**config.mk**
```make
export PLATFORM = ihp-sg13g2
export DESIGN_NAME = uart_xcvr
export DESIGN_NICKNAME = d
export VERILOG_FILES = /design/src/rtl/uart_pkg.sv /design/src/rtl/uart_bit_timer.sv /design/src/rtl/uart_xcvr.sv
export SDC_FILE = /design/constraint.sdc
export NUM_CORES = 1
export LEC_CHECK = 0
export BUFFER_PORTS_ARGS = -buffer_cell sg13g2_buf_2
export CORE_MARGIN = 18
export CORE_UTILIZATION = 50
export CTS_CLUSTER_SIZE = 7
export DETAILED_ROUTE_END_ITERATION = 7
export HOLD_SLACK_MARGIN = 0.12
export MAX_ROUTING_LAYER = Metal4
export PLACE_DENSITY_LB_ADDON = 0.25
export SLEW_MARGIN = 0
export SYNTH_ARGS = -nofsm -noshare
export SYNTH_HDL_FRONTEND = slang
export SYNTH_SLANG_ARGS = --single-unit
```
**constraint.sdc**
```tcl
create_clock -name clk -period 2.2 [get_ports clk]
set_input_delay 0.11 -clock clk [delete_from_list [all_inputs] [get_ports clk]]
set_output_delay 0.11 -clock clk [all_outputs]
set_load 0.02 [all_outputs]
```
**src/rtl/uart_pkg.sv**
```systemverilog
// uart_pkg: shared parity constants, FSM state types and the parity helper
// used by both halves of uart_xcvr.
package uart_pkg;

  localparam int PARITY_NONE   = 0;
  localparam int PARITY_EVEN   = 1;
  localparam int PARITY_ODD    = 2;
  localparam int MAX_DATA_BITS = 16;

  typedef enum logic [2:0] {TX_IDLE, TX_START, TX_DATA, TX_PARITY, TX_STOP} tx_state_t;
  typedef enum logic [2:0] {RX_IDLE, RX_START, RX_DATA, RX_PARITY, RX_STOP} rx_state_t;

  // Callers zero-extend narrower payloads; extra zero bits do not change the XOR.
  function automatic logic calc_parity(input logic [MAX_DATA_BITS-1:0] data, input int mode);
    return (mode == PARITY_ODD) ? ~(^data) : ^data;
  endfunction

endpackage

```
**src/rtl/uart_bit_timer.sv**
```systemverilog
// uart_bit_timer: free-running 0..CLKS_PER_BIT-1 bit-cell counter with a
// synchronous clear, an end-of-bit strobe and three mid-bit sample strobes.
module uart_bit_timer #(
  parameter int CLKS_PER_BIT = 16
) (
  input  logic clk,
  input  logic rstn,
  input  logic clear,
  output logic bit_end,
  output logic sample_early,
  output logic sample_mid,
  output logic sample_late
);

  localparam int CNT_W = $clog2(CLKS_PER_BIT);

  logic [CNT_W-1:0] cnt;

  always_ff @(posedge clk) begin
    if (!rstn || clear || bit_end) begin
      cnt <= '0;
    end else begin
      cnt <= cnt + CNT_W'(1);
    end
  end

  assign bit_end      = (cnt == CNT_W'(CLKS_PER_BIT - 1));
  assign sample_early = (cnt == CNT_W'(CLKS_PER_BIT / 2 - 1));
  assign sample_mid   = (cnt == CNT_W'(CLKS_PER_BIT / 2));
  assign sample_late  = (cnt == CNT_W'(CLKS_PER_BIT / 2 + 1));

endmodule

```
**src/rtl/uart_xcvr.sv**
```systemverilog
// uart_xcvr: full-duplex UART with configurable width, oversampling, parity
// and stop bits; the receiver votes three mid-bit samples per bit.
module uart_xcvr
  import uart_pkg::*;
#(
  parameter int DATA_BITS    = 7,
  parameter int CLKS_PER_BIT = 16,
  parameter int PARITY_MODE  = 1,
  parameter int STOP_BITS    = 1
) (
  input  logic                 clk,
  input  logic                 rstn,
  input  logic                 tx_start,
  input  logic [DATA_BITS-1:0] tx_data_in,
  output logic                 tx_busy,
  output logic                 tx_channel_out,
  input  logic                 rx_channel_in,
  output logic [DATA_BITS-1:0] rx_data_out,
  output logic                 rx_out_valid,
  output logic                 rx_parity_err,
  output logic                 rx_frame_err,
  output logic                 rx_busy
);

  if (DATA_BITS < 5 || DATA_BITS > MAX_DATA_BITS) begin : g_bad_data_bits
    $error("uart_xcvr: DATA_BITS must be in 5..16");
  end
  if (CLKS_PER_BIT < 4) begin : g_bad_clks_per_bit
    $error("uart_xcvr: CLKS_PER_BIT must be at least 4");
  end
  if (PARITY_MODE != PARITY_NONE && PARITY_MODE != PARITY_EVEN && PARITY_MODE != PARITY_ODD) begin : g_bad_parity
    $error("uart_xcvr: PARITY_MODE must be 0, 1 or 2");
  end
  if (STOP_BITS < 1 || STOP_BITS > 2) begin : g_bad_stop_bits
    $error("uart_xcvr: STOP_BITS must be 1 or 2");
  end

  localparam int IDX_W = $clog2(DATA_BITS);

  tx_state_t            tx_state;
  logic [DATA_BITS-1:0] tx_shift;
  logic [IDX_W-1:0]     tx_idx;
  logic                 tx_par;
  logic                 tx_stop_cnt;
  logic                 tx_bit_end, tx_s_early, tx_s_mid, tx_s_late;
  logic                 tx_unused_strobes;

  uart_bit_timer #(.CLKS_PER_BIT(CLKS_PER_BIT)) u_tx_timer (
    .clk          (clk),
    .rstn         (rstn),
    .clear        (tx_state == TX_IDLE),
    .bit_end      (tx_bit_end),
    .sample_early (tx_s_early),
    .sample_mid   (tx_s_mid),
    .sample_late  (tx_s_late)
  );

  // The transmitter only needs bit boundaries; the sample strobes are RX-only.
  assign tx_unused_strobes = tx_s_early ^ tx_s_mid ^ tx_s_late;

  always_ff @(posedge clk) begin
    if (!rstn) begin
      tx_state       <= TX_IDLE;
      tx_busy        <= 1'b0;
      tx_channel_out <= 1'b1;
      tx_shift       <= '0;
      tx_idx         <= '0;
      tx_par         <= 1'b0;
      tx_stop_cnt    <= 1'b0;
    end else begin
      case (tx_state)
        TX_IDLE: if (tx_start) begin
          tx_state       <= TX_START;
          tx_busy        <= 1'b1;
          tx_channel_out <= 1'b0;
          tx_shift       <= tx_data_in;
          tx_par         <= calc_parity(MAX_DATA_BITS'(tx_data_in), PARITY_MODE);
        end
        TX_START: if (tx_bit_end) begin
          tx_state       <= TX_DATA;
          tx_channel_out <= tx_shift[0];
          tx_shift       <= tx_shift >> 1;
          tx_idx         <= '0;
        end
        TX_DATA: if (tx_bit_end) begin
          if (tx_idx == IDX_W'(DATA_BITS - 1)) begin
            if (PARITY_MODE != PARITY_NONE) begin
              tx_state       <= TX_PARITY;
              tx_channel_out <= tx_par;
            end else begin
              tx_state       <= TX_STOP;
              tx_channel_out <= 1'b1;
              tx_stop_cnt    <= 1'b0;
            end
          end else begin
            tx_idx         <= tx_idx + IDX_W'(1);
            tx_channel_out <= tx_shift[0];
            tx_shift       <= tx_shift >> 1;
          end
        end
        TX_PARITY: if (tx_bit_end) begin
          tx_state       <= TX_STOP;
          tx_channel_out <= 1'b1;
          tx_stop_cnt    <= 1'b0;
        end
        TX_STOP: if (tx_bit_end) begin
          if (tx_stop_cnt == 1'(STOP_BITS - 1)) begin
            tx_state <= TX_IDLE;
            tx_busy  <= 1'b0;
          end else begin
            tx_stop_cnt <= 1'b1;
          end
        end
        default: tx_state <= TX_IDLE;
      endcase
    end
  end

  rx_state_t            rx_state;
  logic                 rx_sync1, rx_sync2, rx_prev;
  logic                 rx_fall, rx_vote;
  logic                 rx_s0, rx_s1;
  logic [DATA_BITS-1:0] rx_shift;
  logic [IDX_W-1:0]     rx_idx;
  logic                 rx_par_bad;
  logic                 rx_bit_end, rx_s_early, rx_s_mid, rx_s_late;

  assign rx_fall = rx_prev & ~rx_sync2;
  assign rx_vote = (rx_s0 & rx_s1) | (rx_s0 & rx_sync2) | (rx_s1 & rx_sync2);

  // Not clearing on the detection cycle keeps the counter aligned with the
  // first synchronised low cycle, so the votes straddle the bit centre.
  uart_bit_timer #(.CLKS_PER_BIT(CLKS_PER_BIT)) u_rx_timer (
    .clk          (clk),
    .rstn         (rstn),
    .clear        ((rx_state == RX_IDLE) && !rx_fall),
    .bit_end      (rx_bit_end),
    .sample_early (rx_s_early),
    .sample_mid   (rx_s_mid),
    .sample_late  (rx_s_late)
  );

  always_ff @(posedge clk) begin
    if (!rstn) begin
      rx_sync1      <= 1'b1;
      rx_sync2      <= 1'b1;
      rx_prev       <= 1'b1;
      rx_state      <= RX_IDLE;
      rx_busy       <= 1'b0;
      rx_out_valid  <= 1'b0;
      rx_data_out   <= '0;
      rx_parity_err <= 1'b0;
      rx_frame_err  <= 1'b0;
      rx_s0         <= 1'b1;
      rx_s1         <= 1'b1;
      rx_shift      <= '0;
      rx_idx        <= '0;
      rx_par_bad    <= 1'b0;
    end else begin
      rx_sync1     <= rx_channel_in;
      rx_sync2     <= rx_sync1;
      rx_prev      <= rx_sync2;
      rx_out_valid <= 1'b0;
      if (rx_s_early) rx_s0 <= rx_sync2;
      if (rx_s_mid)   rx_s1 <= rx_sync2;
      case (rx_state)
        RX_IDLE: if (rx_fall) begin
          rx_state   <= RX_START;
          rx_busy    <= 1'b1;
          rx_par_bad <= 1'b0;
        end
        RX_START: begin
          if (rx_s_late && rx_vote) begin
            rx_state <= RX_IDLE;
            rx_busy  <= 1'b0;
          end else if (rx_bit_end) begin
            rx_state <= RX_DATA;
            rx_idx   <= '0;
          end
        end
        RX_DATA: begin
          if (rx_s_late) rx_shift <= {rx_vote, rx_shift[DATA_BITS-1:1]};
          if (rx_bit_end) begin
            if (rx_idx == IDX_W'(DATA_BITS - 1)) begin
              rx_state <= (PARITY_MODE != PARITY_NONE) ? RX_PARITY : RX_STOP;
            end else begin
              rx_idx <= rx_idx + IDX_W'(1);
            end
          end
        end
        RX_PARITY: begin
          if (rx_s_late) rx_par_bad <= (rx_vote != calc_parity(MAX_DATA_BITS'(rx_shift), PARITY_MODE));
          if (rx_bit_end) rx_state <= RX_STOP;
        end
        // Finishing at mid-stop leaves half a bit of slack for the next start edge.
        RX_STOP: if (rx_s_late) begin
          rx_state      <= RX_IDLE;
          rx_busy       <= 1'b0;
          rx_out_valid  <= 1'b1;
          rx_data_out   <= rx_shift;
          rx_parity_err <= rx_par_bad;
          rx_frame_err  <= ~rx_vote;
        end
        default: rx_state <= RX_IDLE;
      endcase
    end
  end

endmodule

```
# ---- Word-level counts from Yosys, hierarchy flattened
# Cells that the tools add are included.
dict set report word_totals {
  register_bits 55
  in_bits 11
  output_inout_bits 13
  wordCells 156
}
dict set report classes {
  n_addsub 4
  eq_ne 35
  mux 52
  bitwise 8
  reduce_logical 34
}
# op n
set op_table {}
lappend op_table {{$mux 3} 21}
lappend op_table {{$reduce_xor 16->1} 2}
lappend op_table {{$pmux 3 s5} 2}
lappend op_table {{$mux 7} 4}
lappend op_table {{$ne 2x2->1 const B} 11}
lappend op_table {{$pmux 7 s3} 1}
lappend op_table {{$mux 1} 17}
lappend op_table {{$eq 4x4->1 const B} 4}
lappend op_table {{$reduce_and 5->1} 3}
lappend op_table {{$ne 2x1->1 const B} 7}
lappend op_table {{$eq 3x2->1 const B} 4}
lappend op_table {{$eq 3x3->1 const B} 4}
lappend op_table {{$pmux 3 s2} 2}
lappend op_table {{$reduce_and 4->1} 3}
lappend op_table {{$reduce_bool 2->1} 5}
lappend op_table {{$add 4x1->4 const B} 2}
lappend op_table {{$reduce_and 2->1} 4}
lappend op_table {{$reduce_and 7->1} 1}
lappend op_table {{$add 3x1->3 const B} 2}
lappend op_table {{$eq 3x1->1 const B} 2}
lappend op_table {{$logic_not 3->1} 2}
lappend op_table {{$pmux 1 s2} 3}
lappend op_table {{$reduce_and 3->1} 2}
lappend op_table {{$reduce_and 6->1} 1}
lappend op_table {{other kinds (13)} 24}

# ---- Logic depth before layout (Yosys ltp)
# Gate-level depths: netlist of run 1.
dict set report logic_depth {
  word_depth 6
  depth_mapped 7
  mapped_depth_nobuf 5
}

# ---- By module
# From an unflattened synthesis of run 1, not the netlist that was laid out.
dict set report hier_totals {
  hier_cells 306
  hier_area_um2 5254.4
}
# module n_inst cells_each area_each_um2 seq_area_each_um2
set modules_own_cells {}
lappend modules_own_cells {uart_xcvr 1 264 4557.7 2253.5}
lappend modules_own_cells {uart_bit_timer 2 21 348.4 196.0}

# ---- Worst setup path before layout of run 1
# OpenSTA, ideal clock, no wires.
dict set report synth_timing {
  path_type {register -> register}
  start {register u_tx_timer.cnt[0]}
  end {register tx_shift[1]}
  setup_time_ns 0.117
  arrival_ns 1.000
  t_required_ns 2.083
  slack_ns 1.083
  stages_incl_launch_ff 8
  n_path_buf 2
  synth_period_minus_slack_ns 1.117
  cell_sequence {dfrbpq_1 > and4_1 > buf_2 > nand4_1 > nand3_1 > buf_4 > mux2_1 > and2_1}
}
dict set report synth_via {
  elab_chain_cells 3
  word_cells_on_any_way 4
  cone_classes {eq/ne: 3; reduce/logical: 1}
}
# element line
set synth_lines {}
lappend synth_lines {{start, declared} uart_bit_timer.sv:17} ;# logic [CNT_W-1:0] cnt;
lappend synth_lines {{start signal, assigned} uart_bit_timer.sv:23} ;# cnt <= cnt + CNT_W'(1);
lappend synth_lines {{$eq 4x4->1 (*)} uart_bit_timer.sv:27} ;# assign bit_end = (cnt == CNT_W'(CLKS_PER_BIT - 1));
lappend synth_lines {{$ne 2x1->1 (no source line)} n/a}
lappend synth_lines {{$reduce_and 5->1 (no source line) (*)} n/a}
lappend synth_lines {{end signal, assigned} uart_xcvr.sv:76} ;# tx_shift <= tx_data_in;
lappend synth_lines {{end signal, assigned} uart_xcvr.sv:82} ;# tx_shift <= tx_shift >> 1;
lappend synth_lines {{end signal, assigned} uart_xcvr.sv:98} ;# tx_shift <= tx_shift >> 1;
lappend synth_lines {{end, declared} uart_xcvr.sv:41} ;# logic [DATA_BITS-1:0] tx_shift;
# Every way passes the cells marked *; elsewhere a longest branch is shown, timed or not.
# A chain may end at the register's enable or synchronous reset.

# ---- Final worst setup path of run 1
dict set report layout_timing {
  start {register u_rx_timer.cnt[0]}
  end {register rx_state[0]}
}
dict set report layout_via {
  elab_chain_cells 4
  word_cells_on_any_way 10
  cone_classes {eq/ne: 6; mux: 2; reduce/logical: 2}
}
# element line
set layout_lines {}
lappend layout_lines {{start, declared} uart_bit_timer.sv:17}
lappend layout_lines {{start signal, assigned} uart_bit_timer.sv:23}
lappend layout_lines {{$eq 4x4->1} uart_bit_timer.sv:30} ;# assign sample_late = (cnt == CNT_W'(CLKS_PER_BIT / 2 + 1));
lappend layout_lines {{$logic_and 1x1->1} uart_xcvr.sv:173} ;# if (rx_s_late && rx_vote) begin
lappend layout_lines {{$ne 3x2->1 (no source line) or $mux 3 (tied branches)} n/a}
lappend layout_lines {{$reduce_and 6->1 (no source line) or $pmux 3 s5 (tied branches)} n/a}
lappend layout_lines {{end signal, assigned} uart_xcvr.sv:185} ;# rx_state <= (PARITY_MODE != PARITY_NONE) ? RX_PARITY : RX_STOP;
lappend layout_lines {{end, declared} uart_xcvr.sv:119} ;# rx_state_t rx_state;
# Parallel ways exist; a longest one is shown, timed or not.

==> results by group, run 1 <==
Logic synthesis
  • Sequential share of the synthesized area: 0.5057
  • YS warnings: 1
  • Yosys top cell area share: 0.5057
  • Gate Count Post-Synth: 312
  • Syn Area/Cell: between 15 and 20 um^2
  • Synth Register Bits: 54
  • Synth top area cells: dfrbpq_1 (51%), a21oi_1 (6.1%), mux2_1 (5.9%), xnor2_1 (4.4%), nand2_1 (4.3%)
  • Mux share of post-synthesis cell area: 0.05897
  • Compound-gate portion of the synthesized area: 0.1068
  • Yosys top cell by area: dfrbpq_1
  • Largest family of logic cells by synthesized area: simple AND/OR/NAND/NOR gates
  • Yosys cell types: 31
  • Simple-gate share of the synthesized area: 0.2265
  • Xor-xnor portion of the synthesized cell area: 0.06105
  • Cell Area, Synth: between 0.005 and 0.006 mm^2

Clocking
  • CTS tree: done
  • Root Driver: buf_4
  • Max H-tree Level: 3
  • Sink Count: 54
  • Clock latency at the later pin of the worst-skew pair: between 0.2 and 0.25 ns
  • Postcts setup bufs: 0
  • CTS buffer count: 9
  • Clock slew at reported path FFs: ~0.050 ns
  • Clock Tree Buf Depth: 2

Power
  • Leakage: around 0.27 uW
  • Clock power share: 0.184
  • Combinational group share of total power: 0.106
  • PD cells: around 330 mW/mm^2
  • Sequential cell fraction of total power: 0.710
  • Worst VDD drop: about 2.8 mV
  • Sw frac: 0.1809
  • P_int: roughly 1600 uW
  • Sw Pwr: between 300 and 400 uW

Finish
  • # diodes: 0
  • Most frequent cells in the layout: dfrbpq_1 (54), tiehi (54), a21oi_1 (35)
  • Storage cell area: about 0.0026 mm^2
  • Final #Nets: slightly above 400
  • Final Non-Filler Cells: ~400
  • Fillers: about 540
  • Layout area overhead: 14.29%
  • Area of the multi-input gates: approximately 0.0024 mm^2
  • Share of cells above drive strength 1: 0.08685

Critical path
  • Startpoint types: register
  • Max Fanout on Critical Path: 8
  • Critical-path cell list: inv_1, nor4_2, buf_1, a21oi_1, a221oi_1, mux2_1
  • Slowest cell on the critical path: a221oi_1
  • CP required: roughly 2.3 ns
  • Critical path class: reg2reg
  • Critical path's largest stage delay: 0.27 ns
  • Critical path arrival: roughly 1.5 ns
  • Kind of cell adding the most delay to the critical path: compound AO/OA/AOI/OAI gates
  • Worst setup EP type: register
  • WP buf/inv: 2

Route
  • Detailed Routing Iterations Pass 1: 4
  • # DRC: 0
  • Routed vias: about 2.3k
  • Total Wirelength: 7911 um
  • DRT iter0 DRCs: 180
  • Wirelength per Cell: 19.63 um
  • Via/cell ratio: roughly 5.6
  • Detail Route Antenna Nets: 0

Timing
  • Top achievable clock speed: ~0.72 GHz
  • Final number of hold-violating endpoints: 0
  • Skew final: ~0.0041 ns
  • Max-fanout violation count: 0
  • Crit share post-route: 0.6274
  • Slew Viols, Final: 0
  • Final Setup Violations: 0
  • Relative slew slack: 0.8412
  • Fin crit period: ~1.4 ns
  • RSZ-0062 raised after global routing: false
  • Post-route setup TNS: 0 ns
  • Worst Tran Pin Value: around 0.4 ns

Floorplan
  • Placeable Area: between 0.01 and 0.015 mm^2
  • Starting density of the core: 0.5230
  • Die H: between 100 and 150 um
  • DIE WIDTH: between 100 and 150 um
  • Tapcells: 0
  • Die Area: 0.01912 mm^2
  • Ports: 24
  • Row count: 26

Global routing
  • Initial antenna violation count: 0
  • First-pass GRT wire length: ~13,000 um
  • Total congestion overflow: 0
  • Largest net degree at the start of global routing: 9
  • Vias in the first global route: 2,274
  • Total track usage: 0.08443

Placement
  • Gpl congestion: between 0.5 and 0.6
  • Port bufs: 23
  • Post-detail-place hpwl: between 5000 and 6000 um
  • DP Cell Count: slightly below 400

Hold path
  • Min-delay worst type: in2reg

Outcome
  • Status: completed

Flow run
  • Max-cap viol count: 0
[cell type report]
cell class / instances / share of cell area
Inverter: 10 / 0.009105
Tie cell: 54 / 0.06555
Clock inverter: 2 / 0.001821
Clock buffer: 9 / 0.02185
Timing Repair Buffer: 42 / 0.06252
Multi-Input combinational cell: 232 / 0.3967
Sequential cell: 54 / 0.4425
[power groups by stage]
stage | Sequential, uW | Clock, uW | Combinational [uW]
final | 1400 | 362 | 209
after global routing | 1400 | 413 | 237
after CTS | 1390 | 375 | 207
after detailed placement | 1410 | 0 | 203
after global placement | 1410 | 0 | 198
after floorplan | 1410 | 0 | 156
[metal layers]
metal	global-route usage	vias up	wire (um)
Metal3	0.08358	59	3064
Metal2	0.1700	972	4580
Metal5	-	-	0
Metal4	0	0	266
Metal1	-	1224	-
[final timing paths]
kind	startpoint	to	slack [ns]	cells past startpoint
max	u_rx_timer.cnt[0]	rx_state[0]	0.82	6
min	tx_start	tx_busy	0.19	4
max reg2reg	u_rx_timer.cnt[0]	rx_state[0]	0.82	6
min reg2reg	rx_sync1	rx_sync2	0.28	1
[through the flow]
step	worst slack (ns)	hold WS (ns)	cell area (um^2)	util	power, uW
global route	0.7179	0.1783	5978	0.5978	2048
floorplan	1.083	0.2068	5616	-	1565
CTS	0.8119	0.1768	5978	0.5978	1977
finish	0.8198	0.1907	5978	0.5978	1966
global placement	0.8634	0.2581	5788	0.5787	1611
detailed placement	0.8332	0.2645	5788	0.5787	1618
[worst reg2reg max path: cells and delay by family, from the launching register on]
family,cells,stage delay [ns]
buffers and inverters,2,0.26
AND/OR/NAND/NOR,1,0.18
multiplexers,1,0.22
flip-flops,1,0.24
AO/OA/AOI/OAI,2,0.37
[sequential cells by signal, indices dropped and copies added (netlist names), 3 cells and up]
| name | count |
|---|---|
| rx_idx | 3 |
| u_rx_timer.cnt | 4 |
| tx_idx | 3 |
| tx_state | 3 |
| tx_shift | 7 |
| rx_data_out | 7 |
| rx_state | 3 |
| rx_shift | 7 |
| u_tx_timer.cnt | 4 |
[cell families (layout without fill, tap and decap cells)]
kind of cell	Yosys count	after routing
other	1	54
and+or+nand+nor	134	134
DFF	54	54
buffers and inverters	25	63
xor gates and xnor gates	22	22
AOI/OAI and AO/OA	59	59
muxes	17	17
[Yosys cell counts]
cell and number:
nor4_1 2, nor3_1 2, nor2_2 2, nand3b_1 5
or4_1 1, a21oi_1 35, buf_1 8, inv_1 10
xor2_1 6, a221oi_1 1, mux2_1 17, nand2b_1 21
buf_4 3, nor2_1 26, nand3_1 17, dfrbpq_1 54
buf_2 3, a22oi_1 4, a21o_1 3, nor4_2 1
and2_1 14, and4_1 2, and3_1 3, xnor2_1 16
nand2_1 31, o21ai_1 16, tiehi 1, or2_1 2
nor2b_1 1, buf_8 1, nand4_1 4
[timing repair]
item | 4_1_cts | 5_1_grt
endpoints found under the hold margin | 3 | 0
resized for setup | 0 | 0
hold buffers | 3 | 0
(Power assumes the default switching activity.)
==> run 2, diff against run 1 <==
--- a/config.mk
+++ b/config.mk
@@ -5,6 +5,7 @@
 export SDC_FILE = /design/constraint.sdc
 export NUM_CORES = 1
 export LEC_CHECK = 0
+export ABC_AREA = 1
 export BUFFER_PORTS_ARGS = -buffer_cell sg13g2_buf_2
 export CORE_MARGIN = 18
 export CORE_UTILIZATION = 50
==> constraint.sdc (replaced) <==
create_clock -name clk -period 1.2 [get_ports clk]
set_input_delay 0.06 -clock clk [delete_from_list [all_inputs] [get_ports clk]]
set_output_delay 0.06 -clock clk [all_outputs]
set_load 0.02 [all_outputs]
==> results by group, run 2 <==
Outcome
  • Status: completed (unchanged)

Timing
  • Fin crit period: 1.098 ns (was 1.380 ns)
  • Worst Tran Pin Value: 0.1981 ns (was 0.3982 ns)
  • Crit share post-route: 0.9149 (was 0.6274)
  • Slew Viols, Final: 0 (unchanged)
  • Top achievable clock speed: 0.9108 GHz (was 0.7245 GHz)
  • Relative slew slack: 0.9210 (was 0.8412)
  • Final Setup Violations: 0 (unchanged)
  • Skew final: 0.005210 ns (was 0.004074 ns)
  • RSZ-0062 raised after global routing: false (unchanged)
  • Max-fanout violation count: 0 (unchanged)
  • Post-route setup TNS: 0 ns (unchanged)
  • Final number of hold-violating endpoints: 0 (unchanged)

Route
  • # DRC: 0 (unchanged)
  • Detailed Routing Iterations Pass 1: 4 (unchanged)
  • Via/cell ratio: 5.118 (was 5.596)
  • DRT iter0 DRCs: 119 (was 180)
  • Metal3 routed WL: 2932 um (was 3064 um)
  • Routed vias: 2,247 (was 2,255)
  • Routed wire length on Metal4: 85 um (was 266 um)
  • Total Wirelength: 7667 um (was 7911 um)
  • Wirelength per Cell: 17.46 um (was 19.63 um)
  • Metal2 Wirelength: 4649 um (was 4580 um)
  • Detail Route Antenna Nets: 0 (unchanged)

Placement
  • Port bufs: 23 (unchanged)
  • DP Cell Count: 414 (was 389)
  • Gpl congestion: 0.5455 (was 0.5459)
  • Post-detail-place hpwl: 5992 um (was 5958 um)

Logic synthesis
  • Gate Count Post-Synth: 324 (was 312)
  • Yosys cell types: 27 (was 31)
  • Yosys top cell by area: dfrbpq_1 (unchanged)
  • Xor-xnor portion of the synthesized cell area: 0.03783 (was 0.06105)
  • Sequential share of the synthesized area: 0.5304 (was 0.5057)
  • Syn Area/Cell: 15.39 um^2 (was 16.77 um^2)
  • Mux share of post-synthesis cell area: 0 (was 0.05897)
  • Compound-gate portion of the synthesized area: 0.1440 (was 0.1068)
  • Largest family of logic cells by synthesized area: simple AND/OR/NAND/NOR gates (unchanged)
  • Cell Area, Synth: 0.004988 mm^2 (was 0.005231 mm^2)
  • Post-synth top cells: dfrbpq_1 (54), a21oi_1 (42), nand2_1 (40), inv_1 (39), nor2_1 (34) (was dfrbpq_1 (54), a21oi_1 (35), nand2_1 (31), nor2_1 (26), nand2b_1 (21))
  • Simple-gate share of the synthesized area: 0.2194 (was 0.2265)
  • YS warnings: 1 (unchanged)
  • Most frequent cell after synthesis: dfrbpq_1 (unchanged)
  • Yosys top cell area share: 0.5304 (was 0.5057)
  • Synth Register Bits: 54 (unchanged)
  • Synth top area cells: dfrbpq_1 (53%), a21oi_1 (7.6%), nand2_1 (5.8%), o21ai_1 (5.5%), nor2_1 (4.9%) (was dfrbpq_1 (51%), a21oi_1 (6.1%), mux2_1 (5.9%), xnor2_1 (4.4%), nand2_1 (4.3%))
  • Most used flip-flop cell after synthesis: dfrbpq_1 (unchanged)

Clocking
  • Root Driver: buf_4 (unchanged)
  • CTS tree: done (unchanged)
  • CTS buffer count: 9 (unchanged)
  • Clock latency at the later pin of the worst-skew pair: 0.23 ns (was 0.24 ns)
  • Sink Count: 54 (unchanged)
  • Max H-tree Level: 3 (unchanged)
  • Clock slew at reported path FFs: 0.05 ns (about the same)
  • Clock Tree Buf Depth: 2 (unchanged)

Critical path
  • CP required: 1.31 ns (was 2.32 ns)
  • Critical-path cell list: nor2b_2, buf_1, inv_1, nor2_1, buf_2, o21ai_1, a21oi_1 (was inv_1, nor4_2, buf_1, a21oi_1, a221oi_1, mux2_1)
  • Critical path class: reg2reg (unchanged)
  • Critical path arrival: 1.20 ns (was 1.50 ns)
  • Slowest cell on the critical path: dfrbpq_1 (was a221oi_1)
  • Startpoint types: register (unchanged)
  • Worst setup EP type: register (unchanged)
  • Max Fanout on Critical Path: 8 (unchanged)
  • Critical path's largest stage delay: 0.26 ns (was 0.27 ns)

Floorplan
  • Starting density of the core: 0.5108 (was 0.5230)
  • Tapcells: 0 (unchanged)
  • Placeable Area: 0.009765 mm^2 (was 0.01000 mm^2)
  • Die H: 135.9 um (was 138.3 um)
  • DIE WIDTH: 135.9 um (was 138.3 um)
  • Row count: 26 (unchanged)
  • Ports: 24 (unchanged)
  • Die Area: 0.01846 mm^2 (was 0.01912 mm^2)

Finish
  • Share of cells above drive strength 1: 0.1503 (was 0.08685)
  • Fillers: 529 (was 541)
  • # diodes: 0 (unchanged)
  • Layout area overhead: 20.88% (was 14.29%)
  • Final #Nets: 450 (was 414)
  • Most frequent cells in the layout: tiehi (54), dfrbpq_1 (51), a21oi_1 (42) (was dfrbpq_1 (54), tiehi (54), a21oi_1 (35))
  • Storage cell area: 0.002651 mm^2 (was 0.002645 mm^2)
  • Area of the multi-input gates: 0.002034 mm^2 (was 0.002371 mm^2)
  • Most common cell after layout, fill and taps aside: tiehi
  • Final Non-Filler Cells: 439 (was 403)
  • Largest regs: rx_data_out x7, rx_shift x7, tx_shift x7 (unchanged)

Flow run
  • Max-cap viol count: 0 (unchanged)

Power
  • Worst VDD drop: 6.028 mV (was 2.759 mV)
  • Leakage: 0.2579 uW (was 0.2735 uW)
  • PD cells: 777.2 mW/mm^2 (was 328.8 mW/mm^2)
  • Total power: 4686 uW (was 1966 uW)

Global routing
  • Total congestion overflow: 0 (unchanged)
  • Largest net degree at the start of global routing: 9 (unchanged)
  • Vias in the first global route: 2,186 (was 2,274)
  • Total track usage: 0.08288 (was 0.08443)
  • First-pass GRT wire length: 12,290 um (was 13,450 um)
  • Initial antenna violation count: 0 (unchanged)

Hold path
  • Min-delay worst type: in2reg (unchanged)
## run 2: cell count changes after synthesis, sizes merged, moves of 6 or more
cell / before / now
a21oi: 35 / 45
and2: 14 / 2
buf: 15 / 9
inv: 10 / 40
mux2: 17 / 0
nand2: 31 / 43
nand2b: 21 / 7
nor2: 28 / 42
nor3: 2 / 12
o21ai: 16 / 30
xnor2: 16 / 9
## run 2: cell type report
type / count / area share
clock buffer: 9 / 0.02167
inverter: 40 / 0.03732
multi-input combinational: 220 / 0.3373
tie: 54 / 0.06500
timing repair buffer: 60 / 0.09720
clock inverter: 2 / 0.001806
sequential: 54 / 0.4397
## run 2: power breakdown
part	total (uW)	switching (uW)	internal [uW]
clock	647	366	282
sequential	2830	114	2710
combinational	1210	745	466
## run 2: logic make-up after synthesis
| group | Yosys count |
|---|---|
| simple gates | 130 |
| compound gates | 77 |
| flops | 54 |
| buf+inv | 49 |
| xor+xnor | 13 |
| other cells | 1 |
## run 2: per-layer routing
metal / share of wire / GRT usage / up-vias
Metal5: 0 / - / -
Metal4: 0.011 / 0 / 0
Metal3: 0.38 / 0.08612 / 26
Metal2: 0.61 / 0.1615 / 950
Metal1: - / - / 1271
## run 2: stage by stage
step           worst slack, ns  utilization  instance area (um^2)  hold slack [ns]
6_report                0.1021       0.6174                  6029           0.1479
3_5_place_dp           0.04343       0.5792                  5655           0.2265
5_1_grt               0.001616       0.6174                  6029           0.1339
2_1_floorplan           0.1439            -                  5372           0.1568
3_3_place_gp           0.07303       0.5792                  5655           0.2258
4_1_cts                0.02845       0.6087                  5944           0.1359
## run 2: repair_timing
item | 4_1_cts | 5_1_grt
hold endpoints to repair | 11 | 0
hold buffers | 9 | 0
setup buffers | 0 | 5
endpoints found under the setup margin | 0 | 24
gates resized for setup | 0 | 13
## run 2: critical path, delay by kind of cell (launching register included)
| kind | cells | cell delay, ns |
|---|---|---|
| flops | 1 | 0.26 |
| buf+inv | 3 | 0.30 |
| compound gates | 2 | 0.14 |
| simple gates | 2 | 0.27 |
## run 2: worst paths after layout
check	cells after the start	to	slack, ns	startpoint
hold / removal	5	tx_shift[5]	0.15	tx_data_in[5]
setup reg to reg	7	rx_shift[0]	0.10	rx_state[1]
hold reg to reg	1	u_tx_timer.cnt[0]	0.28	u_tx_timer.cnt[0]
setup / recovery	7	rx_shift[0]	0.10	rx_state[1]
